==> src/rtl/dmem_arbiter_pkg.sv <==
// Shared definitions for the data-memory arbiter.
//   DMEM_ADDR_W / DMEM_DATA_W : default RAM word-address and data widths
//   arb_state_t               : 2-bit arbiter FSM state
//   cnt_width()               : wait-counter width for a given MAX_WAIT (never 0)
package dmem_arbiter_pkg;

  localparam int unsigned DMEM_ADDR_W = 10;
  localparam int unsigned DMEM_DATA_W = 32;

  typedef enum logic [1:0] {
    GRANT_PIPE = 2'd0,
    DBG_ACCESS = 2'd1,
    DBG_RESP   = 2'd2,
    DBG_ACK    = 2'd3
  } arb_state_t;

  // MAX_WAIT=0 would give a zero-width counter; keep one bit that simply stays 0.
  function automatic int unsigned cnt_width(input int unsigned max_wait);
    return (max_wait == 0) ? 1 : $clog2(max_wait + 1);
  endfunction

endpackage

==> src/rtl/dmem_arbiter_if.sv <==
// Debug / program-loader request bus into the data-memory arbiter.
//   dbg_req   : request, held with dbg_we/dbg_addr/dbg_wdata stable until dbg_ack
//   dbg_we    : 1 = write, 0 = read
//   dbg_addr  : RAM word address
//   dbg_wdata : write data
//   dbg_ack   : one-cycle completion pulse
//   dbg_rdata : read data, valid with dbg_ack and held until the next debug read completes
// master = debugger side, slave = arbiter side.
interface dmem_arbiter_if
  import dmem_arbiter_pkg::*;
#(
  parameter int unsigned ADDR_W = DMEM_ADDR_W,
  parameter int unsigned DATA_W = DMEM_DATA_W
);

  logic              dbg_req;
  logic              dbg_we;
  logic [ADDR_W-1:0] dbg_addr;
  logic [DATA_W-1:0] dbg_wdata;
  logic              dbg_ack;
  logic [DATA_W-1:0] dbg_rdata;

  modport master (
    output dbg_req, dbg_we, dbg_addr, dbg_wdata,
    input  dbg_ack, dbg_rdata
  );

  modport slave (
    input  dbg_req, dbg_we, dbg_addr, dbg_wdata,
    output dbg_ack, dbg_rdata
  );

endinterface

==> src/rtl/dmem_arbiter_sat_counter.sv <==
// Saturating up-counter used to bound how long a debug request waits.
//   clock, resetn : clock and asynchronous active-low reset
//   inc           : count up by one, stops at LIMIT
//   clr           : synchronous clear, wins over inc
//   count         : current value
module dmem_arbiter_sat_counter #(
  parameter int unsigned WIDTH = 3,
  parameter int unsigned LIMIT = 4
) (
  input  logic             clock,
  input  logic             resetn,
  input  logic             inc,
  input  logic             clr,
  output logic [WIDTH-1:0] count
);

  localparam logic [WIDTH-1:0] LIM = WIDTH'(LIMIT);

  always_ff @(posedge clock or negedge resetn) begin
    if (!resetn) begin
      count <= '0;
    end else if (clr) begin
      count <= '0;
    end else if (inc && (count != LIM)) begin
      count <= count + WIDTH'(1);
    end
  end

endmodule

==> src/rtl/dmem_arbiter.sv <==
// Shares a single-port synchronous data RAM (1-cycle read latency) between the
// pipeline MEM stage and a debug/program-loader port.
//   clock, resetn       : clock, asynchronous active-low reset
//   pipe_addr/wdata     : MEM-stage address and store data
//   pipe_rden/wren      : MEM-stage read/write enables
//   pipe_rdata          : load data, valid the cycle after pipe_rden
//   pipe_stall          : freeze pipeline; MEM access this cycle is dropped and replayed
//   dbg                 : debug request bus (slave side)
//   ram_address/data    : to RAM address/data
//   ram_rden/wren       : to RAM enables (forced low while resetn=0)
//   ram_q               : RAM read data
// Pipeline accesses pass straight through. A debug access steals one RAM
// cycle (DBG_ACCESS, the only stalled cycle); a pipeline load issued just
// before it is captured so pipe_rdata stays valid through DBG_RESP. A pending
// debug request is granted when the pipeline is idle or after MAX_WAIT
// consecutive busy cycles.
module dmem_arbiter
  import dmem_arbiter_pkg::*;
#(
  parameter int unsigned ADDR_W   = DMEM_ADDR_W,
  parameter int unsigned DATA_W   = DMEM_DATA_W,
  parameter int unsigned MAX_WAIT = 4
) (
  input  logic              clock,
  input  logic              resetn,
  input  logic [ADDR_W-1:0] pipe_addr,
  input  logic [DATA_W-1:0] pipe_wdata,
  input  logic              pipe_rden,
  input  logic              pipe_wren,
  output logic [DATA_W-1:0] pipe_rdata,
  output logic              pipe_stall,
  dmem_arbiter_if.slave     dbg,
  output logic [ADDR_W-1:0] ram_address,
  output logic [DATA_W-1:0] ram_data,
  output logic              ram_rden,
  output logic              ram_wren,
  input  logic [DATA_W-1:0] ram_q
);

  localparam int unsigned CW = cnt_width(MAX_WAIT);

  arb_state_t        state;
  logic [CW-1:0]     wait_cnt;
  logic              in_grant;
  logic              sel_dbg;
  logic              pipe_active;
  logic              at_limit;
  logic              go;
  logic              wait_inc;
  logic              wait_clr;
  logic              pipe_rd_q;
  logic              hold_valid;
  logic [DATA_W-1:0] hold;
  logic              ack_q;
  logic [DATA_W-1:0] rdata_q;

  assign in_grant    = (state == GRANT_PIPE);
  assign sel_dbg     = (state == DBG_ACCESS);
  assign pipe_active = pipe_rden | pipe_wren;
  assign at_limit    = (wait_cnt == CW'(MAX_WAIT));
  assign go          = in_grant & dbg.dbg_req & (~pipe_active | at_limit);

  // Counter only moves in GRANT_PIPE; it is already clear when the FSM returns there.
  assign wait_inc = in_grant & dbg.dbg_req & pipe_active & ~go;
  assign wait_clr = in_grant & (go | ~dbg.dbg_req);

  dmem_arbiter_sat_counter #(
    .WIDTH (CW),
    .LIMIT (MAX_WAIT)
  ) u_wait_cnt (
    .clock  (clock),
    .resetn (resetn),
    .inc    (wait_inc),
    .clr    (wait_clr),
    .count  (wait_cnt)
  );

  // RAM port mux; enables gated by resetn so a reset mid-access cannot write.
  always_comb begin
    ram_address = pipe_addr;
    ram_data    = pipe_wdata;
    ram_wren    = pipe_wren;
    ram_rden    = pipe_rden;
    if (sel_dbg) begin
      ram_address = dbg.dbg_addr;
      ram_data    = dbg.dbg_wdata;
      ram_wren    = dbg.dbg_we;
      ram_rden    = ~dbg.dbg_we;
    end
    ram_wren = ram_wren & resetn;
    ram_rden = ram_rden & resetn;
  end

  // pipe_stall and dbg_ack are registered: each is set on the transition
  // into the state that owns it, so both are clean Moore outputs.
  always_ff @(posedge clock or negedge resetn) begin
    if (!resetn) begin
      state      <= GRANT_PIPE;
      pipe_stall <= 1'b0;
      ack_q      <= 1'b0;
      rdata_q    <= '0;
      pipe_rd_q  <= 1'b0;
      hold       <= '0;
      hold_valid <= 1'b0;
    end else begin
      pipe_rd_q  <= pipe_rden & ~sel_dbg;
      pipe_stall <= 1'b0;
      ack_q      <= 1'b0;
      case (state)
        GRANT_PIPE: begin
          if (go) begin
            state      <= DBG_ACCESS;
            pipe_stall <= 1'b1;
          end
        end
        DBG_ACCESS: begin
          state <= DBG_RESP;
          // ram_q still carries the pipeline load issued in the previous cycle.
          if (pipe_rd_q) begin
            hold       <= ram_q;
            hold_valid <= 1'b1;
          end
        end
        DBG_RESP: begin
          state      <= DBG_ACK;
          ack_q      <= 1'b1;
          hold_valid <= 1'b0;
          if (!dbg.dbg_we) begin
            rdata_q <= ram_q;
          end
        end
        DBG_ACK: begin
          state <= GRANT_PIPE;
        end
        default: begin
          state <= GRANT_PIPE;
        end
      endcase
    end
  end

  assign pipe_rdata    = hold_valid ? hold : ram_q;
  assign dbg.dbg_ack   = ack_q;
  assign dbg.dbg_rdata = rdata_q;

endmodule
==> src/flat_wrapper.sv <==
// flat-port wrapper written by rule: the top's interface ports become plain ports
module dmem_arbiter_flat import dmem_arbiter_pkg::*;
#(
  parameter int unsigned ADDR_W   = DMEM_ADDR_W,
  parameter int unsigned DATA_W   = DMEM_DATA_W,
  parameter int unsigned MAX_WAIT = 4
)
  (clock, resetn, pipe_addr, pipe_wdata, pipe_rden, pipe_wren, pipe_rdata, pipe_stall, ram_address, ram_data, ram_rden, ram_wren, ram_q, dbg_dbg_req, dbg_dbg_we, dbg_dbg_addr, dbg_dbg_wdata, dbg_dbg_ack, dbg_dbg_rdata);
  dmem_arbiter_if #(.ADDR_W(ADDR_W), .DATA_W(DATA_W)) dbg_i ();
  input  logic clock;
  input  logic resetn;
  input  logic [ADDR_W-1:0] pipe_addr;
  input  logic [DATA_W-1:0] pipe_wdata;
  input  logic pipe_rden;
  input  logic pipe_wren;
  output logic [DATA_W-1:0] pipe_rdata;
  output logic pipe_stall;
  output logic [ADDR_W-1:0] ram_address;
  output logic [DATA_W-1:0] ram_data;
  output logic ram_rden;
  output logic ram_wren;
  input  logic [DATA_W-1:0] ram_q;
  input wire logic [$bits(dbg_i.dbg_req)-1:0] dbg_dbg_req;
  input wire logic [$bits(dbg_i.dbg_we)-1:0] dbg_dbg_we;
  input wire logic [$bits(dbg_i.dbg_addr)-1:0] dbg_dbg_addr;
  input wire logic [$bits(dbg_i.dbg_wdata)-1:0] dbg_dbg_wdata;
  output wire logic [$bits(dbg_i.dbg_ack)-1:0] dbg_dbg_ack;
  output wire logic [$bits(dbg_i.dbg_rdata)-1:0] dbg_dbg_rdata;
  assign dbg_i.dbg_req = dbg_dbg_req;
  assign dbg_i.dbg_we = dbg_dbg_we;
  assign dbg_i.dbg_addr = dbg_dbg_addr;
  assign dbg_i.dbg_wdata = dbg_dbg_wdata;
  assign dbg_dbg_ack = dbg_i.dbg_ack;
  assign dbg_dbg_rdata = dbg_i.dbg_rdata;
  dmem_arbiter #(.ADDR_W(ADDR_W), .DATA_W(DATA_W), .MAX_WAIT(MAX_WAIT)) u_core (.clock(clock), .resetn(resetn), .pipe_addr(pipe_addr), .pipe_wdata(pipe_wdata), .pipe_rden(pipe_rden), .pipe_wren(pipe_wren), .pipe_rdata(pipe_rdata), .pipe_stall(pipe_stall), .dbg(dbg_i), .ram_address(ram_address), .ram_data(ram_data), .ram_rden(ram_rden), .ram_wren(ram_wren), .ram_q(ram_q));
endmodule
==> config.mk <==
export PLATFORM = ihp-sg13g2
export DESIGN_NAME = dmem_arbiter_flat
export DESIGN_NICKNAME = d
export VERILOG_FILES = /design/src/rtl/dmem_arbiter_pkg.sv /design/src/rtl/dmem_arbiter_if.sv /design/src/rtl/dmem_arbiter_sat_counter.sv /design/src/rtl/dmem_arbiter.sv /design/src/flat_wrapper.sv
export SDC_FILE = /design/constraint.sdc
export NUM_CORES = 1
export LEC_CHECK = 0
export BUFFER_PORTS_ARGS = -buffer_cell sg13g2_buf_2
export CAP_MARGIN = 20
export CORE_MARGIN = 24
export CORE_UTILIZATION = 50
export CTS_CLUSTER_DIAMETER = 30
export DETAILED_ROUTE_END_ITERATION = 10
export PLACE_DENSITY = 0.95
export SLEW_MARGIN = 20
export SYNTH_ARGS = -nofsm -noshare
export SYNTH_HDL_FRONTEND = slang
export SYNTH_SLANG_ARGS = --single-unit
==> constraint.sdc <==
create_clock -name clock -period 2.45 [get_ports clock]
set_input_delay 0.245 -clock clock [delete_from_list [all_inputs] [get_ports clock]]
set_output_delay 0.245 -clock clock [all_outputs]
set_load 0.05 [all_outputs]
Word-level counts from Yosys, hierarchy flattened

Cells that the tools add are included.

Register bits after elaboration: 73
Input port bits: 122
Output and inout port bits: 110
Word-level logic and storage cells: 53

Add/sub/neg operators: 1
Equal/unequal tests: 7
Multiplexer cells: 14
Bitwise logic cells: 16
Reduce and logical (&&, ||, !) cells: 7

Operator list:

| cell                                                             | number |
|---|---|
| 32-bit 2-to-1 mux                                                | 2 |
| 10-bit 2-to-1 mux                                                | 1 |
| 1-bit bitwise AND                                                | 8 |
| 2-bit one-hot mux with 4 select lines                            | 1 |
| 1-bit 2-to-1 mux                                                 | 6 |
| 3-bit 2-to-1 mux                                                 | 2 |
| 2-bit AND reduction                                              | 3 |
| 1-bit inverter                                                   | 5 |
| 2-bit == test (second input constant)                            | 2 |
| 2-bit inequality test (second input constant)                    | 2 |
| 2-bit nonzero test                                               | 2 |
| 3-bit by 1-bit adder with 3-bit output (second input constant)   | 1 |
| 3-bit == test (second input constant)                            | 1 |
| 3-bit inequality test (second input constant)                    | 1 |
| 1-bit bitwise OR                                                 | 3 |
| 2-bit by 1-bit == test with 1-bit output (second input constant) | 1 |
| 2-bit zero test                                                  | 1 |
| 2-bit 2-to-1 mux                                                 | 1 |
| 1-bit one-hot mux with 2 select lines                            | 1 |
| 1-bit logical AND                                                | 1 |

Longest topological paths before layout

Gate-level depths: netlist of the first run.

Depth in word-level cells: 9
Depth in mapped cells: 5
Gate-level depth less buffers: 4

Modules after synthesis

Synthesis of the first run repeated with hierarchy kept, for this count alone.

Cells, all modules: 262
Area total of the unflattened synthesis: 6677.0 sq um

By module, submodules not included:

| module                   | instances | cells each | area an instance (sq um) | seq. area each (sq um) |
|---|---|---|---|---|
| dmem_arbiter             | 1         | 249        | 6430.2                   | 3429.2 |
| dmem_arbiter_sat_counter | 1         | 13         | 246.8                    | 147.0 |

Least setup slack after synthesis of the first run

Ideal clock, no wire load.

Path type: register -> output
From: reg u_core.state[0]
To: out ram_address[0]
Arrival: 0.863 ns
Data required time: 2.205 ns
Path slack: 1.342 ns
Cell stages (with the launch flop): 5
Path buffers: 2
Cell sequence: dfrbpq_1 > nor2b_2 > buf_4 > buf_4 > mux2_1

Word-level cells in the longest chain between the ends: 2

Ends and longest elaborated chain:

| what                                     | RTL line            | RTL |
|---|---|---|
| start: declaration                       | dmem_arbiter.sv:42  | `arb_state_t state;` |
| start signal: assignment                 | dmem_arbiter.sv:98  | `state <= GRANT_PIPE;` |
| start signal: assignment                 | dmem_arbiter.sv:112 | `state <= DBG_ACCESS;` |
| start signal: assignment                 | dmem_arbiter.sv:117 | `state <= DBG_RESP;` |
| 2-bit by 1-bit == test with 1-bit output | dmem_arbiter.sv:58  | `assign sel_dbg = (state == DBG_ACCESS);` |
| 10-bit 2-to-1 mux                        | dmem_arbiter.sv:84  | `if (sel_dbg) begin` |
| end: declaration                         | flat_wrapper.sv:18  | `output logic [ADDR_W-1:0] ram_address;` |

No other way between the ends.

Worst setup path in the final report of the first run

From: reg u_core.state[0]
To: out ram_data[28]

Word-level cells in the longest chain between the ends: 2

Ends and longest elaborated chain:

| what                                     | RTL line           | RTL |
|---|---|---|
| 2-bit by 1-bit == test with 1-bit output | dmem_arbiter.sv:58 |  |
| 32-bit 2-to-1 mux                        | dmem_arbiter.sv:84 |  |
| end: declaration                         | flat_wrapper.sv:19 | `output logic [DATA_W-1:0] ram_data;` |

No other way between the ends.

==> results of run 1 <==
[logic make-up after synthesis]
group | after synthesis
AO/OA/AOI/OAI | 11
buffers and inverters | 20
flip-flops | 73
multiplexers | 139
AND/OR/NAND/NOR | 21
[how the worst min path moves through the flow]
stage	endpoint	slack, ns	depth (start not counted)
2_1_floorplan	u_core.state[0]	0.26	1
3_3_place_gp	u_core.state[0]	0.27	1
3_5_place_dp	u_core.state[0]	0.28	1
4_1_cts	u_core.pipe_rd_q	0.09	2
5_1_grt	u_core.pipe_rd_q	0.08	2
6_report	u_core.pipe_rd_q	0.1	2
[synth_stat cells]
cell type	number	share of area, %
mux2_1	139	38
dfrbpq_1	73	54
buf_4	8	1.7
o21ai_1	8	1.1
nand2_1	5	0.55
inv_1	4	0.33
nor2_1	4	0.44
buf_2	3	0.41
buf_8	3	1.1
a21oi_1	2	0.27
buf_1	2	0.22
nand2b_1	2	0.27
nor2b_1	2	0.27
a22oi_1	1	0.16
and2_1	1	0.14
nand2_2	1	0.16
nand2b_2	1	0.22
nand3b_1	1	0.19
nor2_2	1	0.16
nor2b_2	1	0.19
nor3_1	1	0.14
or2_1	1	0.14
[flip-flops by register name, indices dropped and copies added, names as in the netlist]
signal	count
u_core.state	2
u_core.hold	32
u_core.dbg.dbg_ack	1
u_core.u_wait_cnt.count	3
u_core.hold_valid	1
u_core.dbg.dbg_rdata	32
u_core.pipe_rd_q	1
u_core.pipe_stall	1
[report_power, final]
part           switching [mW]  internal, mW
Clock                   0.320         0.500
Combinational            1.67          1.08
Sequential              0.213          2.40
Total                    2.21          3.99
[metrics by stage]
| stage | setup WS [ns] | cells | util, % |
|---|---|---|---|
| floorplan | 1.34 | 264 | - |
| global placement | 1.03 | 510 | 69.2 |
| detailed placement | 0.968 | 510 | 69.2 |
| CTS | 0.605 | 534 | 72.6 |
| global route | 0.504 | 534 | 72.6 |
| finish | 0.611 | 534 | 72.6 |
[routing by layer]
| layer | GRT usage, % | share of wire, % |
|---|---|---|
| Metal5 | 0 | 0 |
| Metal4 | 0.0342 | 0.93 |
| Metal3 | 18.1 | 53 |
| Metal2 | 20.8 | 46 |
[worst max-delay path: cells and delay by family, from the launching register on]
| kind | cells | cell delay, ns |
|---|---|---|
| muxes | 1 | 0.21 |
| buffers and inverters | 4 | 0.64 |
| and+or+nand+nor | 1 | 0.19 |
| DFF | 1 | 0.21 |
[cell type report]
type / count / area share (%)
inverters: 4 / 0.238
clock buffers: 17 / 4.28
clock inverters: 7 / 0.416
multi-input cells: 171 / 30.7
repair buffers: 262 / 25.4
flip-flops and latches: 73 / 39.0
==> flow_metrics.py, run 1 <==
metrics = {
    "yosys": {
        "syn_avg_cell_area_um2": 25.2,
        "synthXorXnorAreaFrac_pct": 0,
        "synth_nets": 386,
        "ys_seq_area_share_pct": 53.9,
        "yosys_warnings": 1,
        "netlist_instances": 264,
        "synth.area.mux_share_pct": 38.0,
        "synth-simple-area-share_pct": 2.87,
        "ys_types": 22,
        "netlist_area_um2": 6640,
        "synth-seq-cells": 73,
        "synth_comb_area_leader": "multiplexers",
        "synth_compound_area_share_pct": 1.53,
    },
    "worst_setup_path": {
        "critPathMaxStageDelay_ns": 0.21,
        "crit_start": "u_core.state[0]",
        "ff2ff_path_depth": 5,
        "start_kind": "flip-flop",
        "regToRegEndpoint": "u_core.dbg.dbg_rdata[27]",
        "crit_required_ns": 2.20,
        "path_cells": "nor2b_2 -> buf_2 -> buf_1 -> buf_1 -> mux2_1 -> buf_2",
        "endpoint": "ram_data[28]",
        "r2r_start": "u_core.state[0]",
        "slowest_stage": "dfrbpq_1",
        "r2r_slack_ns": 1.09,
        "cp-end-kind": "output port",
        "path_max_fanout": 8,
        "crit_arrival_ns": 1.59,
        "critPathKind": "flip-flop to output port",
    },
    "timing": {
        "final.period_utilization_pct": 75.1,
        "finalMaxSlewViolations": 0,
        "grt_setup_unrepaired": "false",
        "fin_crit_ns": 1.84,
        "setup_violations": 0,
        "tns_ns": 0,
        "worst_pin_slew_ns": 0.249,
        "hold_viol_final": 0,
        "slew_headroom_pct": 90.1,
        "drv_fanout": 1,
        "whs_ns": 0.0985,
        "fmax_mhz": 544,
        "fin_skew_ns": 0.00462,
    },
    "final_layout": {
        "final_cell_mix": "233 x buf_2, 139 x mux2_1, 73 x dfrbpq_1, 29 x buf_1, 16 x buf_8",
        "n_antenna_cell": 0,
        "nets": 651,
        "multi_input_area_um2": 2810,
        "regArea_um2": 3580,
        "final_area_um2": 9170,
        "syn2layout_area_growth_pct": 38.0,
        "fillCellCount": 535,
        "final_common_cell": "buf_2",
        "drive_above_1_share_pct": 47.6,
    },
    "power_and_ir_drop": {
        "leakage_nw": 295,
        "power_density_nw_per_um2": 675,
        "ir_drop_mv": 7.75,
        "power_mw": 6.19,
    },
    "detailed_routing": {
        "drc": 0,
        "wl_per_cell_um": 36.0,
        "wl_metal2_mm": 8.77,
        "ant_nets": 0,
        "metal3_length_mm": 10.3,
        "vias": 2948,
        "drtIter0Drc": 215,
        "routed-wl-metal4_um": 178,
        "totalWireLength_mm": 19.2,
        "vias_per_cell": 5.52,
        "firstDrtPassIters": 5,
    },
    "die": {
        "io_pins": 232,
        "tapCellCount": 0,
        "core_um2": 12600,
        "initial_core_util_pct": 52.6,
        "die_x_um": 163,
        "die_h_um": 163,
        "rows": 29,
        "die_area_um2": 26600,
    },
    "global_route": {
        "antenna_found_initial": 0,
        "grt.total_usage_pct": 9.69,
        "grt_max_degree": 17,
        "overflow": 0,
        "grt_pass1_wl_mm": 27.3,
        "grt_pass1_vias": 3366,
    },
    "clock_network": {
        "h-tree-depth": 4,
        "post-cts-setup-buffers": 0,
        "cts.sinks": 73,
        "cts_made_buffers": 17,
        "clk_latency_ns": 0.33,
        "cts_tree": "built",
        "cts.repair.resized": 0,
        "cts_root_buf": "buf_4",
        "clockBufferDepth": 2,
        "path_clk_slew_ns": 0.03,
        "hold_buffers": 0,
    },
    "flow_run": {
        "drv_cap": 0,
    },
    "placed_design": {
        "place_hpwl_mm": 16.2,
        "dpl-instance-area_um2": 8740,
        "port_buffers": 231,
        "globalplace.congestion": 0.654,
    },
    "status": {
        "violations": "fanout limit",
        "status": "finished with violations",
    },
    "worst_hold_path": {
        "hold_start": "pipe_rden",
        "hold_class": "input port to flip-flop",
    },
}
(Power assumes the default switching activity.)
==> inputs of run 2 (changes only) <==
--- a/config.mk
+++ b/config.mk
@@ -8,10 +8,10 @@
 export BUFFER_PORTS_ARGS = -buffer_cell sg13g2_buf_2
 export CAP_MARGIN = 20
 export CORE_MARGIN = 24
-export CORE_UTILIZATION = 50
+export CORE_UTILIZATION = 42
 export CTS_CLUSTER_DIAMETER = 30
 export DETAILED_ROUTE_END_ITERATION = 10
-export PLACE_DENSITY = 0.95
+export PLACE_DENSITY = 0.91
 export SLEW_MARGIN = 20
 export SYNTH_ARGS = -nofsm -noshare
 export SYNTH_HDL_FRONTEND = slang
==> constraint.sdc (replaced) <==
create_clock -name clock -period 1.6 [get_ports clock]
set_input_delay 0.16 -clock clock [delete_from_list [all_inputs] [get_ports clock]]
set_output_delay 0.16 -clock clock [all_outputs]
set_load 0.05 [all_outputs]
==> run 2 against run 1 <==
  * The run still ends with fanout limit unresolved
  * Sequential power grew 52%
  * Sequential cell count unchanged
  * Die area is 13% higher
  * Wire length fell by 0.76%
  * Register-to-register slack got worse by 0.65 ns
  * Critical path depth down 1
  * First-iteration DRC count fell by 51%
  * Combinational power is 54% higher
  * Critical path type unchanged
  * Largest power group unchanged
==> flow_metrics.py, run 2 (synthesis results as in run 1) <==
metrics = {
    "timing": {
        "fmax_mhz": 657,
        "worst_pin_slew_ns": 0.242,
        "hold_viol_final": 0,
        "fin_skew_ns": 0.00276,
        "finalMaxSlewViolations": 0,
        "setup_violations": 0,
        "tns_ns": 0,
        "slew_headroom_pct": 90.3,
        "fin_crit_ns": 1.52,
        "final.period_utilization_pct": 95.1,
        "drv_fanout": 1,
    },
    "clock_network": {
        "h-tree-depth": 4,
        "cts_root_buf": "buf_4",
        "path_clk_slew_ns": 0.03,
        "clk_latency_ns": 0.33,
        "cts_tree": "built",
        "cts_made_buffers": 17,
        "clockBufferDepth": 2,
        "cts.sinks": 73,
    },
    "final_layout": {
        "n_antenna_cell": 0,
        "nets": 658,
        "final_area_um2": 9260,
        "final_cell_mix": "236 x buf_2, 139 x mux2_1, 73 x dfrbpq_1, 29 x buf_1, 16 x buf_8",
        "syn2layout_area_growth_pct": 39.4,
        "drive_above_1_share_pct": 47.9,
        "final_common_cell": "buf_2",
    },
    "global_route": {
        "overflow": 0,
        "antenna_found_initial": 0,
        "grt_pass1_wl_mm": 27.4,
        "grt.total_usage_pct": 8.39,
        "grt_pass1_vias": 3333,
        "grt_max_degree": 17,
    },
    "detailed_routing": {
        "wl_per_cell_um": 35.2,
        "vias": 2938,
        "totalWireLength_mm": 19.1,
        "firstDrtPassIters": 4,
        "drc": 0,
        "ant_nets": 0,
        "drtIter0Drc": 106,
        "vias_per_cell": 5.43,
    },
    "status": {
        "status": "finished with violations",
        "violations": "fanout limit",
    },
    "worst_setup_path": {
        "critPathKind": "flip-flop to output port",
        "start_kind": "flip-flop",
        "r2r_start": "u_core.state[0]",
        "cp-end-kind": "output port",
        "crit_start": "u_core.state[0]",
        "path_max_fanout": 8,
        "ff2ff_path_depth": 6,
        "regToRegEndpoint": "u_core.hold[20]",
        "crit_arrival_ns": 1.36,
        "r2r_slack_ns": 0.44,
        "crit_required_ns": 1.44,
    },
    "flow_run": {
        "drv_cap": 0,
    },
    "power_and_ir_drop": {
        "power_density_nw_per_um2": 1030,
        "ir_drop_mv": 9.32,
        "power_mw": 9.49,
        "leakage_nw": 453,
    },
    "die": {
        "rows": 32,
        "core_um2": 15200,
        "die_area_um2": 30200,
        "io_pins": 232,
        "die_x_um": 174,
        "tapCellCount": 0,
        "initial_core_util_pct": 43.8,
        "die_h_um": 174,
    },
    "placed_design": {
        "globalplace.congestion": 0.646,
        "port_buffers": 231,
        "place_hpwl_mm": 16.1,
        "dpl-instance-area_um2": 8750,
    },
    "worst_hold_path": {
        "hold_class": "input port to flip-flop",
        "min_path_cells": 3,
        "hold-path-endpoint": "u_core.pipe_stall",
        "hold_start": "dbg_dbg_req",
    },
}
## run 2: cell types whose count changed in the layout (fill, tap and decap cells not counted)
| cell | change |
|---|---|
| buf_2 | +3 |
| buf_4 | +2 |
| dlygate4sd3_1 | +2 |
## run 2: what timing repair did
item                       CTS  global route
hold buffers                 1             1
setup endpoints to repair   16            10
setup buffers                3             1
hold endpoints to repair     1             2
resized for setup            0             3
## run 2: worst max-delay path by stage
stage	end	slack (ns)	depth (start not counted)
finish	ram_data[20]	0.08	5
CTS	ram_data[18]	0.08	5
detailed placement	ram_data[18]	0.34	5
floorplan	ram_address[0]	0.58	4
global placement	ram_data[2]	0.39	5
global route	ram_data[20]	-0.007	5
## run 2: worst max-delay path: stages, from the launching register on
cell,delay (ns)
dfrbpq_1,0.21
nor2b_2,0.16
buf_4,0.16
buf_2,0.16
mux2_1,0.19
buf_2,0.15
## run 2: final cells by class
| type | instances | area [um2] |
|---|---|---|
| fill | 721 | 5900 |
| sequential | 73 | 3580 |
| multi-input combinational | 171 | 2810 |
| timing repair buffer | 269 | 2410 |
| clock buffer | 17 | 392 |
| clock inverter | 7 | 38.1 |
| inverter | 4 | 21.8 |
## run 2: per-stage QoR
| step | hold slack, ns | utilization [%] | instances | setup WS [ns] |
|---|---|---|---|---|
| after floorplan | 0.250 | - | 264 | 0.577 |
| after global placement | 0.269 | 57.8 | 511 | 0.389 |
| after detailed placement | 0.281 | 57.8 | 511 | 0.338 |
| after CTS | 0.00828 | 60.9 | 539 | 0.0796 |
| after global routing | 0.000544 | 61.1 | 541 | -0.00744 |
| final | 0.0222 | 61.1 | 541 | 0.0789 |
## run 2: power breakdown
part	switching, mW	internal [mW]	total (mW)
clock network	0.489	0.766	1.26
registers	0.307	3.68	3.98
logic	2.56	1.69	4.25
## run 2: routing by layer
layer | track usage (%) | part of all wire [%] | up-vias | routed length [um]
Metal1 | - | - | 1557 | -
Metal2 | 18.1 | 46 | 1359 | 8830
Metal3 | 15.7 | 53 | 22 | 10200
Metal4 | 0 | 0.30 | 0 | 57
Metal5 | 0 | 0 | - | 0
==> inputs of run 3 (changes only) <==
--- a/config.mk
+++ b/config.mk
@@ -11,6 +11,7 @@
 export CORE_UTILIZATION = 42
 export CTS_CLUSTER_DIAMETER = 30
 export DETAILED_ROUTE_END_ITERATION = 10
+export MAX_ROUTING_LAYER = Metal4
 export PLACE_DENSITY = 0.91
 export SLEW_MARGIN = 20
 export SYNTH_ARGS = -nofsm -noshare
==> run 3 against run 2 <==
  * The run still ends with fanout limit unresolved
  * Cell count is 0.37% higher
  * Clock power hardly changed
  * Clock-buffer cell count stayed put
  * Sequential cell count stayed put
  * Sequential power hardly changed
  * First-iteration DRC count is 28% higher
  * Utilization is 0.25 points higher
  * Via count is 2.1% higher
  * Die area stayed put
  * Cell area is 0.41% higher
  * Sequential share of layout area is 0.16 points lower
  * Critical path type unchanged
  * Largest power group unchanged
  * Highest routed layer unchanged
==> flow_metrics.py, run 3 (synthesis results as in run 1) <==
metrics = {
    "timing": {
        "fmax_mhz": 643,
        "setup_slack_ns": 0.0450,
        "fin_crit_ns": 1.55,
        "final.period_utilization_pct": 97.2,
        "whs_ns": 0.0347,
        "slew_headroom_pct": 90.5,
        "tns_ns": 0,
        "worst_pin_slew_ns": 0.238,
        "finalMaxSlewViolations": 0,
        "fin_skew_ns": 0.00341,
        "drv_fanout": 1,
        "setup_violations": 0,
        "hold_viol_final": 0,
    },
    "clock_network": {
        "clockBufferDepth": 2,
        "cts.sinks": 73,
        "path_clk_slew_ns": 0.03,
        "h-tree-depth": 4,
        "clk_latency_ns": 0.33,
        "cts_root_buf": "buf_4",
        "cts_tree": "built",
        "cts_made_buffers": 17,
    },
    "final_layout": {
        "syn2layout_area_growth_pct": 39.9,
        "drive_above_1_share_pct": 47.7,
        "fillCellCount": 720,
        "n_antenna_cell": 0,
        "final_common_cell": "buf_2",
        "final_area_um2": 9290,
        "nets": 660,
        "finish.utilization_pct": 61.3,
        "final_cell_mix": "235 x buf_2, 139 x mux2_1, 73 x dfrbpq_1, 29 x buf_1, 16 x buf_8",
    },
    "power_and_ir_drop": {
        "swShare_pct": 35.5,
        "ir_drop_mv": 9.33,
        "combPwrFrac_pct": 44.9,
        "leakage_nw": 451,
        "p_switching_mw": 3.38,
        "p_seq_share_pct": 41.9,
        "p_clk_share_pct": 13.2,
        "intPower_mw": 6.14,
        "power_density_nw_per_um2": 1020,
    },
    "die": {
        "initial_core_util_pct": 43.8,
        "die_h_um": 174,
        "rows": 32,
        "die_x_um": 174,
        "tapCellCount": 0,
        "io_pins": 232,
        "core_um2": 15200,
        "die_area_um2": 30200,
    },
    "worst_setup_path": {
        "start_kind": "flip-flop",
        "path_max_fanout": 5,
        "crit_top_cell": "buf_2",
        "cp-end-kind": "output port",
        "slowest_stage": "dfrbpq_1",
        "crit_arrival_ns": 1.39,
        "critPathKind": "flip-flop to output port",
        "path_cells": "nor2b_2 -> buf_2 -> buf_2 -> buf_1 -> mux2_1 -> buf_2",
        "crit_required_ns": 1.44,
        "critPathMaxStageDelay_ns": 0.21,
    },
    "detailed_routing": {
        "drc": 0,
        "firstDrtPassIters": 4,
        "vias": 3000,
        "wl_metal2_mm": 8.91,
        "route.top_layer_used": "Metal4",
        "totalWireLength_mm": 19.4,
        "vias_per_cell": 5.52,
        "wl_per_cell_um": 35.6,
        "metal3_length_mm": 10.3,
        "ant_nets": 0,
        "drtIter0Drc": 136,
        "routed-wl-metal4_um": 144,
    },
    "global_route": {
        "grt_pass1_vias": 3348,
        "grt.total_usage_pct": 11.6,
        "overflow": 0,
        "antenna_found_initial": 0,
        "grt_pass1_wl_mm": 27.5,
        "grt_max_degree": 17,
    },
    "status": {
        "violations": "fanout limit",
        "status": "finished with violations",
    },
    "placed_design": {
        "dpl-instance-area_um2": 8750,
        "port_buffers": 231,
        "place_hpwl_mm": 16.1,
        "globalplace.congestion": 0.818,
        "pre_cts_ws_ns": 0.338,
    },
    "flow_run": {
        "drv_cap": 0,
    },
    "worst_hold_path": {
        "hold_class": "input port to flip-flop",
    },
}
-- run 3: cell types whose count changed in the layout (fill, tap and decap cells not counted), sizes merged --
cell / before / now
dlygate4sd3: 2 / 4
-- run 3: area by class of cell --
class	instances	area (um2)	share of cell area (%)
Inverter	4	21.8	0.234
Sequential cell	73	3580	38.5
Multi-Input combinational cell	171	2810	30.3
Timing Repair Buffer	271	2450	26.4
Clock inverter	7	38.1	0.410
Clock buffer	17	392	4.22
-- run 3: worst max-delay path: cells and delay by family (launching register included) --
kind	cells	cell delay, ns
buffers and inverters	4	0.49
flip-flops	1	0.21
multiplexers	1	0.20
AND/OR/NAND/NOR	1	0.17
-- run 3: what timing repair did --
item | CTS | global route
gates cloned | 0 | 0
resized for setup | 0 | 4
hold buffers | 1 | 3
endpoints found under the setup margin | 16 | 13
hold endpoints to repair | 1 | 5
setup buffers | 3 | 1
-- run 3: path summary, 6_finish.rpt --
path / to / from / slack (ns) / depth (start not counted)
worst min-delay path: u_core.hold[21] / ram_q[21] / 0.03 / 2
max in group asynchronous: u_core.dbg.dbg_rdata[18] / resetn / 1.02 / 3
worst max register to register: u_core.hold[20] / u_core.state[0] / 0.44 / 6
worst max-delay path: ram_data[3] / u_core.state[0] / 0.05 / 6
worst min register to register: u_core.state[0] / u_core.state[0] / 0.29 / 1
min in group asynchronous: u_core.dbg.dbg_ack / resetn / 0.09 / 1
-- run 3: metrics by stage --
stage	cells	total power, mW
2_1_floorplan	264	7.06
3_3_place_gp	511	8.12
3_5_place_dp	511	8.24
4_1_cts	539	9.55
5_1_grt	543	9.92
6_report	543	9.52
-- run 3: power groups by stage --
stage / Combinational (mW) / Clock, mW / Sequential [mW]
floorplan: 2.46 / 0 / 4.60
global placement: 4.16 / 0 / 3.96
detailed placement: 4.24 / 0 / 4.01
CTS: 4.28 / 1.29 / 3.99
global route: 4.49 / 1.37 / 4.06
finish: 4.27 / 1.26 / 3.99
-- run 3: metal layers --
metal   up-vias  track usage, %
Metal2     1394            18.1
Metal1     1564               -
Metal4        0               0
Metal3       42            15.6
Metal5        -               -
